<file path="src/rtl/cnt_arbiter.sv">
// cnt_arbiter
//   Round-robin arbiter that shares the single counter read port among N_REQ
//   requesters. It serialises requests, returns the response to the winning
//   requester, and aborts a transaction that is not acknowledged within
//   TIMEOUT cycles. An aborted transaction returns 32'hDEAD_BEEF with s_err set.
//
// Ports
//   clock     : single clock
//   reset     : asynchronous, active-high reset
//   s_req     : per-requester request level            [N_REQ]
//   s_addr    : per-requester address, 32 bits each   [32*N_REQ]
//   s_ack     : one-cycle completion pulse             [N_REQ]
//   s_err     : one-cycle timeout flag, with s_ack     [N_REQ]
//   s_data    : shared response data, valid with s_ack [32]
//   m_req     : request to the counter region
//   m_addr    : address to the counter region          [32]
//   m_data    : counter data, valid with m_ack         [32]
//   m_ack     : one-cycle acknowledge from the counter region
//   busy      : a transaction is outstanding (GRANT or RESP)
//   grant_id  : index of the current or most recent grant [3]
module cnt_arbiter #(
  parameter int N_REQ   = 2,
  parameter int TIMEOUT = 255
) (
  input  logic                 clock,
  input  logic                 reset,
  input  logic [N_REQ-1:0]     s_req,
  input  logic [32*N_REQ-1:0]  s_addr,
  output logic [N_REQ-1:0]     s_ack,
  output logic [N_REQ-1:0]     s_err,
  output logic [31:0]          s_data,
  output logic                 m_req,
  output logic [31:0]          m_addr,
  input  logic [31:0]          m_data,
  input  logic                 m_ack,
  output logic                 busy,
  output logic [2:0]           grant_id
);

  typedef enum logic [1:0] {IDLE, GRANT, RESP} state_t;

  localparam logic [15:0]      CNT_LAST = 16'(TIMEOUT - 1);
  localparam logic [N_REQ-1:0] ONE_HOT0 = N_REQ'(1);

  state_t               state, state_nxt;
  logic [2:0]           prio, prio_nxt;
  logic [2:0]           grant_nxt;
  logic [2:0]           winner;
  logic [15:0]          cnt, cnt_nxt;
  logic [N_REQ-1:0]     s_ack_nxt, s_err_nxt;
  logic [31:0]          s_data_nxt, m_addr_nxt;
  logic                 m_req_nxt;
  logic [32*N_REQ-1:0]  addr_shift;

  // First set request bit at or above base, wrapping around. The request
  // vector is doubled and shifted so bit 0 of the rotated view is base.
  function automatic logic [2:0] pick_winner(input logic [N_REQ-1:0] req,
                                             input logic [2:0]       base);
    logic [2*N_REQ-1:0] dbl;
    logic [N_REQ-1:0]   rot;
    logic [N_REQ-1:0]   tmp;
    logic [2:0]         w;
    logic               found;
    int                 idx;
    dbl   = {req, req};
    rot   = N_REQ'(dbl >> base);
    w     = '0;
    found = 1'b0;
    for (int k = 0; k < N_REQ; k++) begin
      tmp = rot >> k;
      if (!found && tmp[0]) begin
        idx = int'(base) + k;
        if (idx >= N_REQ) idx = idx - N_REQ;
        w     = 3'(idx);
        found = 1'b1;
      end
    end
    return w;
  endfunction

  function automatic logic [2:0] next_prio(input logic [2:0] w);
    int w1;
    w1 = int'(w) + 1;
    return (w1 >= N_REQ) ? 3'd0 : 3'(w1);
  endfunction

  assign winner     = pick_winner(s_req, prio);
  assign addr_shift = s_addr >> (32 * int'(winner));
  assign busy       = (state != IDLE);

  always_comb begin
    state_nxt  = state;
    prio_nxt   = prio;
    grant_nxt  = grant_id;
    cnt_nxt    = cnt;
    m_req_nxt  = m_req;
    m_addr_nxt = m_addr;
    s_data_nxt = s_data;
    s_ack_nxt  = '0;
    s_err_nxt  = '0;
    unique case (state)
      IDLE: begin
        if (|s_req) begin
          state_nxt  = GRANT;
          grant_nxt  = winner;
          prio_nxt   = next_prio(winner);
          m_addr_nxt = addr_shift[31:0];
          m_req_nxt  = 1'b1;
          cnt_nxt    = '0;
        end
      end
      GRANT: begin
        // An ack in the last allowed cycle still wins over the abort.
        if (m_ack) begin
          state_nxt  = RESP;
          s_data_nxt = m_data;
          s_ack_nxt  = ONE_HOT0 << grant_id;
          m_req_nxt  = 1'b0;
        end else if (cnt == CNT_LAST) begin
          state_nxt  = RESP;
          s_data_nxt = 32'hDEAD_BEEF;
          s_ack_nxt  = ONE_HOT0 << grant_id;
          s_err_nxt  = ONE_HOT0 << grant_id;
          m_req_nxt  = 1'b0;
        end else begin
          cnt_nxt = cnt + 16'd1;
        end
      end
      RESP: begin
        state_nxt = IDLE;
      end
      default: begin
        state_nxt = IDLE;
        m_req_nxt = 1'b0;
      end
    endcase
  end

  always_ff @(posedge clock or posedge reset) begin
    if (reset) begin
      state    <= IDLE;
      prio     <= '0;
      grant_id <= '0;
      cnt      <= '0;
      m_req    <= 1'b0;
      m_addr   <= '0;
      s_data   <= '0;
      s_ack    <= '0;
      s_err    <= '0;
    end else begin
      state    <= state_nxt;
      prio     <= prio_nxt;
      grant_id <= grant_nxt;
      cnt      <= cnt_nxt;
      m_req    <= m_req_nxt;
      m_addr   <= m_addr_nxt;
      s_data   <= s_data_nxt;
      s_ack    <= s_ack_nxt;
      s_err    <= s_err_nxt;
    end
  end

endmodule

</file>
<file path="config.mk">
export PLATFORM = asap7
export DESIGN_NAME = cnt_arbiter
export DESIGN_NICKNAME = d
export VERILOG_FILES = /design/src/rtl/cnt_arbiter.sv
export SDC_FILE = /design/constraint.sdc
export NUM_CORES = 1
export LEC_CHECK = 0
export ABC_AREA = 1
export BUFFER_PORTS_ARGS = -buffer_cell BUFx2_ASAP7_75t_R
export CAP_MARGIN = 20
export CORE_AREA = 1 1 15 11.8
export CORNER = BC
export CTS_CLUSTER_DIAMETER = 5
export CTS_CLUSTER_SIZE = 30
export DETAILED_ROUTE_END_ITERATION = 6
export DIE_AREA = 0 0 16 12.8
export PLACE_DENSITY = 0.77
export SYNTH_ARGS = -nofsm -noshare
export SYNTH_HDL_FRONTEND = slang
export SYNTH_SLANG_ARGS = --single-unit
export TNS_END_PERCENT = 100
</file>
<file path="constraint.sdc">
# times in ps, capacitances in fF
create_clock -name clock -period 210 [get_ports clock]
set_clock_uncertainty 5 [all_clocks]
set_input_delay 52.5 -clock clock [delete_from_list [all_inputs] [get_ports clock]]
set_output_delay 52.5 -clock clock [all_outputs]
set_load 0.5 [all_outputs]
</file>
==> flow_metrics.py, run 1 <==
metrics = {
    "clocking": {
        "cts_sinks": 89,
        "clk-insertion-delay-late_ps": 49,
        "clockBufferDepth": 2,
        "clkTransAtPathRegs_ps": 22,
        "numCtsBuffers": 9,
        "cts_tree": "built",
        "htreeDepth": 3,
        "root_buffer": "BUFx4",
        "cts_resized": 0,
    },
    "synth": {
        "ys_ff_latch": 89,
        "synth_largest_area_cell": "DFFASRHQNx1",
        "syn_inst": 475,
        "yosysMostFrequentCell": "INVx1",
        "avgSynthCellArea_um2": 0.1428,
        "yosys_warnings": 1,
        "synth_seq_area_share_pct": 49.74,
        "synth_cell_types": 28,
        "netlist.area_leader.share_pct": 49.74,
        "synth_common_cells": "INVx1, DFFASRHQNx1, NOR2x1",
        "synthTopCellsByArea": "DFFASRHQNx1, NOR2x1, INVx1",
        "async_reset_ff_share_pct": 100.0,
        "synth_area_um2": 67.83,
        "ys.flop_type": "DFFASRHQNx1",
    },
    "floorplan": {
        "die_h_um": 12.80,
        "die_x_um": 16,
        "row_count": 39,
        "core-area_um2": 146.7,
        "die_area_um2": 204.8,
        "pin_count": 174,
        "start_util_pct": 46.23,
    },
    "pwr": {
        "netSwitchingPower_mw": 1.045,
        "intPower_mw": 1.725,
        "clkPwrFrac_pct": 14.4,
        "total_power_mw": 2.770,
        "p_leak_nw": 40.54,
        "irDropWorstVdd_v": 0.01045,
        "power_frac_seq_pct": 41.3,
        "power_density_mw_per_mm2": 31040,
        "combPwrFrac_pct": 44.3,
        "p_sw_share_pct": 37.72,
    },
    "critical_path": {
        "worstSetupStartpoint": "cnt[0]",
        "crit_type": "reg -> reg",
        "cp_max_fo": 22,
        "required_ps": 241,
        "worstReg2RegStart": "cnt[0]",
        "crit_end": "s_data[14]",
        "r2r_setup_slack_ps": 5,
        "setup.worst_path.end_class": "register",
        "critPathLaunchType": "register",
        "r2r-end": "s_data[14]",
        "critPathArrivalTime_ps": 236,
        "rr_worst_depth": 8,
    },
    "timing": {
        "setup_viol": 0,
        "fin_crit_ps": 204.9,
        "fin_crit_sh_pct": 97.57,
        "drv_slew": 0,
        "timing.final.ws_setup_ps": 5.105,
        "clock.fmax_mhz": 4881,
        "fin_tns_setup_ps": 0,
        "max_slew_margin_pct": 56.99,
        "hold_violations": 0,
        "tightest_slew_ps": 137.6,
    },
    "routing": {
        "vias": 5148,
        "wl_m3_um": 668,
        "drtAntennaViolNets": 0,
        "via_per_inst": 6.158,
        "drt-total-wl_um": 1546,
        "dr.pass1.iters": 4,
        "drtIter0Drc": 190,
        "wl_m4_um": 234,
        "post_drt_wl_per_cell_um": 1.849,
        "m2_length_um": 568,
        "drc": 0,
    },
    "hold_path": {
        "hp-class": "in -> reg",
    },
    "placement": {
        "placed_area_um2": 87.20,
        "dp_slack_ps": 11.36,
        "gp_congestion": 0.5846,
        "port_buffers": 171,
        "place_hpwl_um": 1227,
    },
    "cells_and_area": {
        "final_layout_size_suffix_gt1_share_pct": 33.91,
        "utilization_pct": 60.83,
        "syn2layout_area_growth_pct": 31.58,
        "fin_nets": 854,
        "diodes": 0,
        "design_area_um2": 89.24,
    },
    "global_routing": {
        "grt_max_degree": 90,
        "grt_pass1_vias": 4894,
        "grt_pass1_wl_um": 2424,
        "grt_overflow": 0,
        "grt_use_total_pct": 9.193,
    },
    "run": {
        "drv_cap": 0,
    },
    "run_status": {
        "status": "completed",
    },
}
## flip-flops by register name, summed over array words and instances (netlist names)
| register | count |
|---|---|
| m_addr | 32 |
| s_data | 32 |
| cnt | 16 |
| s_ack | 2 |
| s_err | 2 |
| state | 2 |
| grant_id | 1 |
| m_req | 1 |
| prio | 1 |
## routing by layer
metal	track usage [%]	up-vias	part of all wire (%)
M1	-	1953	-
M2	22.02	2685	37
M3	16.44	416	43
M4	4.407	92	15
M5	2.701	2	4.8
M6	0	0	0
M7	0	-	0
## power by group through the flow
| stage | clock [mW] | combinational (mW) | sequential, mW |
|---|---|---|---|
| 3_3_place_gp | 0 | 1.22 | 1.16 |
| 3_5_place_dp | 0 | 1.23 | 1.16 |
| 4_1_cts | 0.408 | 1.23 | 1.14 |
| 5_1_grt | 0.424 | 1.30 | 1.16 |
| 2_1_floorplan | 0 | 0.820 | 1.14 |
| 6_report | 0.399 | 1.23 | 1.14 |
## layout by cell type (no fill, tap or decap), types with 2 or more instances in the layout
cell type / n
AO21x1: 16
BUFx6f: 5
OAI21x1: 17
XOR2x2: 6
DFFASRHQNx1: 89
NOR2x1: 68
TIELOx1: 2
BUFx4: 9
AND3x1: 6
NOR2x2: 2
NAND2x2: 4
BUFx2: 171
INVx1: 111
AO221x1: 32
AO22x1: 3
TIEHIx1: 89
INVx5: 3
INVx2: 5
NAND3x1: 6
AND2x2: 18
AOI21x1: 4
BUFx3: 25
NAND2x1: 34
AOI22x1: 24
INVx3: 3
## worst max-delay path: stages, from the launching register on
cell and delay, ps:
DFFASRHQNx1 53, INVx1 16, NOR2x1 13, NAND2x1 12
NOR2x1 12, NAND2x2 15, AO21x1 19, BUFx6f 23
AO21x1 16
## worst min path at each step
stage / from / to / slack, ps / cells past startpoint
2_1_floorplan: s_data[23] / s_data[23] / 32 / 1
3_3_place_gp: s_data[16] / s_data[16] / 33 / 1
3_5_place_dp: s_data[9] / s_data[9] / 34 / 1
4_1_cts: m_data[7] / s_data[7] / 6 / 3
5_1_grt: m_data[16] / s_data[16] / 5 / 3
6_report: m_data[16] / s_data[16] / 8 / 3
## cell families after synthesis
logic type / synth area share (%)
AO/OA/AOI/OAI: 18.59
other: 0.1290
flip-flops: 49.74
AND/OR/NAND/NOR: 19.11
XOR/XNOR: 1.655
buffers and inverters: 10.77
## per-stage QoR
step,hold slack [ps],instances
floorplan,32.24,564
global placement,33.47,819
detailed placement,33.56,819
CTS,6.336,835
global route,5.032,836
finish,7.561,836
## repair_timing
action                     4_1_cts  5_1_grt
hold endpoints to repair         0        0
setup buffers                    0        1
hold buffers                     0        0
setup endpoints to repair        0        5
## final cells by class
type,count,area (um2)
tap,78,2.274
multi-input combinational,244,26.70
inverter,117,5.220
tie,91,3.980
clock inverter,6,0.8019
timing repair buffer,201,15.38
sequential,89,33.74
clock buffer,10,1.152
fill,788,57.46
Power figures use the tool's default switching activity.
==> run 2: changes to the inputs <==
==> config.mk (replaced) <==
export PLATFORM = asap7
export DESIGN_NAME = cnt_arbiter
export DESIGN_NICKNAME = d
export VERILOG_FILES = /design/src/rtl/cnt_arbiter.sv
export SDC_FILE = /design/constraint.sdc
export NUM_CORES = 1
export LEC_CHECK = 0
export BUFFER_PORTS_ARGS = -buffer_cell BUFx2_ASAP7_75t_R
export CAP_MARGIN = 20
export CORE_AREA = 1 1 14.2 11.1
export CORNER = BC
export CTS_CLUSTER_DIAMETER = 5
export CTS_CLUSTER_SIZE = 30
export DETAILED_ROUTE_END_ITERATION = 6
export DIE_AREA = 0 0 15.2 12.1
export PLACE_DENSITY = 0.78
export SYNTH_ARGS = -nofsm -noshare
export SYNTH_HDL_FRONTEND = slang
export SYNTH_SLANG_ARGS = --single-unit
export TNS_END_PERCENT = 100
==> run 2 against run 1 <==
  * Power fell by 11%
  * Register-to-register slack got worse by 2 ps
  * Utilization rose by 0.50 points
  * Die area fell by 10%
  * Sequential power fell by 11%
  * Clock power fell by 1%
  * Largest cell class unchanged
  * Synthesized cell count fell by 24%
  * Sequential cell count did not move
  * Global-route usage barely moved
  * Maximum frequency fell by 1.1%
  * Worst hold slack improved by 1.8 ps
==> flow_metrics.py, run 2 <==
metrics = {
    "run_status": {
        "status": "completed",
    },
    "routing": {
        "drtAntennaViolNets": 0,
        "post_drt_wl_per_cell_um": 1.925,
        "drt-total-wl_um": 1390,
        "vias": 4774,
        "via_per_inst": 6.612,
        "drc": 0,
        "dr.pass1.iters": 4,
        "drtIter0Drc": 159,
    },
    "floorplan": {
        "pin_count": 174,
        "row_count": 37,
        "die_x_um": 15.20,
        "start_util_pct": 44.79,
        "die_h_um": 12.10,
        "die_area_um2": 183.9,
        "core-area_um2": 131.1,
    },
    "pwr": {
        "p_leak_nw": 35.91,
        "power_density_mw_per_mm2": 30690,
        "total_power_mw": 2.467,
        "irDropWorstVdd_v": 0.006718,
        "intPower_mw": 1.698,
        "p_sw_share_pct": 31.17,
        "power_frac_seq_pct": 41.1,
        "combPwrFrac_pct": 42.9,
        "netSwitchingPower_uw": 769.1,
        "clkPwrFrac_pct": 16.0,
    },
    "critical_path": {
        "setup.worst_path.end_class": "register",
        "critPathTopFamily": "simple AND/OR/NAND/NOR gates",
        "required_ps": 250,
        "worstSetupStartpoint": "cnt[5]",
        "cp_slowest_cell": "DFFASRHQNx1",
        "crit_chain": "OR4x1 > OR5x1 > OR3x2 > OR3x1 > AO21x2",
        "crit_buf_inv": 0,
        "critPathArrivalTime_ps": 247,
        "worstReg2RegStart": "cnt[5]",
        "r2r_setup_slack_ps": 3,
        "critPathLaunchType": "register",
        "critPathMaxStageDelay_ps": 46,
        "crit_type": "reg -> reg",
        "rr_worst_depth": 5,
        "cp_max_fo": 5,
        "r2r-end": "cnt[14]",
    },
    "placement": {
        "gp_congestion": 0.5656,
        "placedCellCount": 704,
        "port_buffers": 171,
        "dp_slack_ps": 5.099,
        "place_hpwl_um": 1096,
    },
    "clocking": {
        "cts_tree": "built",
        "clk-insertion-delay-late_ps": 48,
        "cts_sinks": 89,
        "htreeDepth": 3,
        "clkTransAtPathRegs_ps": 19,
        "numCtsBuffers": 9,
        "cts_resized": 0,
        "root_buffer": "BUFx4",
        "hold_buffers": 0,
        "clockBufferDepth": 2,
    },
    "timing": {
        "clock.fmax_mhz": 4827,
        "fin_crit_sh_pct": 98.65,
        "setup_viol": 0,
        "tightest_slew_ps": 69.02,
        "timing.final.ws_setup_ps": 2.834,
        "fin_crit_ps": 207.2,
        "drv_slew": 0,
        "hold_ws_ps": 9.360,
        "rsz0062_at_grt": "yes",
        "hold_violations": 0,
        "max_slew_margin_pct": 78.43,
    },
    "cells_and_area": {
        "largestRegisters": "m_addr x32, s_data x32, cnt x16",
        "diodes": 0,
        "fin_nets": 745,
        "mostFrequentLayoutCells": "BUFx2, INVx1, DFFASRHQNx1, TIEHIx1, AO222x2",
        "utilization_pct": 61.33,
        "final_cells": 722,
        "final_common_cell": "BUFx2",
        "syn2layout_area_growth_pct": 36.92,
        "final_layout_size_suffix_gt1_share_pct": 46.76,
    },
    "synth": {
        "ys_ff_latch": 89,
        "synth_largest_area_cell": "DFFASRHQNx1",
        "synthTopCellsByArea": "DFFASRHQNx1, AO222x2, INVx1",
        "ys.flop_type": "DFFASRHQNx1",
        "synth_cell_types": 33,
        "yosysMostFrequentCell": "INVx1",
        "synth_common_cells": "INVx1, DFFASRHQNx1, AO222x2",
        "synth_seq_area_share_pct": 57.46,
        "avgSynthCellArea_um2": 0.1626,
        "syn_inst": 361,
        "yosys_warnings": 1,
        "async_reset_ff_share_pct": 100.0,
        "netlist.area_leader.share_pct": 57.46,
        "synth_area_um2": 58.71,
    },
    "run": {
        "drv_cap": 0,
    },
    "hold_path": {
        "hp-class": "in -> async",
    },
    "global_routing": {
        "grt_use_total_pct": 9.209,
        "grt_overflow": 0,
        "grt_pass1_vias": 4541,
        "grt_max_degree": 33,
        "grt_pass1_wl_um": 2192,
    },
}
run 2: per-layer routing:
metal,part of all wire [%],track usage [%],up-vias,wire (um)
M1,-,-,1740,-
M2,34,20.37,2515,474
M3,46,17.29,404,642
M4,13,4.093,115,185
M5,6.3,4.012,0,87
M6,0,0,0,0
M7,0,0,-,0
run 2: final cells by class:
class	count	area [um2]
multi-input combinational	156	19.26
tie	91	3.980
fill	684	50.69
clock buffer	12	1.458
timing repair buffer	203	15.38
tap	74	2.158
inverter	94	4.155
sequential	89	33.74
clock inverter	3	0.2624
run 2: worst max-delay path by stage:
| stage | to | slack (ps) | depth (start not counted) |
|---|---|---|---|
| 2_1_floorplan | cnt[14] | -4 | 5 |
| 3_3_place_gp | cnt[14] | 9 | 5 |
| 3_5_place_dp | cnt[14] | 5 | 5 |
| 4_1_cts | cnt[14] | 3 | 5 |
| 5_1_grt | cnt[14] | -0.08 | 5 |
| 6_report | cnt[14] | 3 | 5 |
run 2: logic make-up (layout without fill, tap and decap cells):
| logic type | count (synthesis) | count (layout) | synth area share [%] |
|---|---|---|---|
| buffers and inverters | 114 | 312 | 9.585 |
| AO/OA/AOI/OAI | 97 | 97 | 22.99 |
| flip-flops | 89 | 89 | 57.46 |
| AND/OR/NAND/NOR | 58 | 58 | 9.536 |
| other | 2 | 91 | 0.1490 |
| XOR/XNOR | 1 | 1 | 0.2732 |
run 2: stage by stage:
stage                      TNS, ps  cell area [um2]
after floorplan             -15.84            62.74
final                            0            80.39
after CTS                        0            80.31
after detailed placement         0            78.41
after global routing      -0.07705            80.39
after global placement           0            78.41
run 2: what timing repair did:
| action | 4_1_cts | 5_1_grt |
|---|---|---|
| pin swaps | 0 | 4 |
| setup buffers | 2 | 1 |
| setup endpoints to repair | 1 | 1 |
run 2: power groups by stage:
stage | logic, mW | clock network, mW | registers [mW]
after global routing | 1.11 | 0.418 | 1.03
final | 1.06 | 0.394 | 1.02
after global placement | 1.04 | 0 | 1.03
after floorplan | 0.648 | 0 | 1.04
after CTS | 1.06 | 0.399 | 1.02
after detailed placement | 1.05 | 0 | 1.04
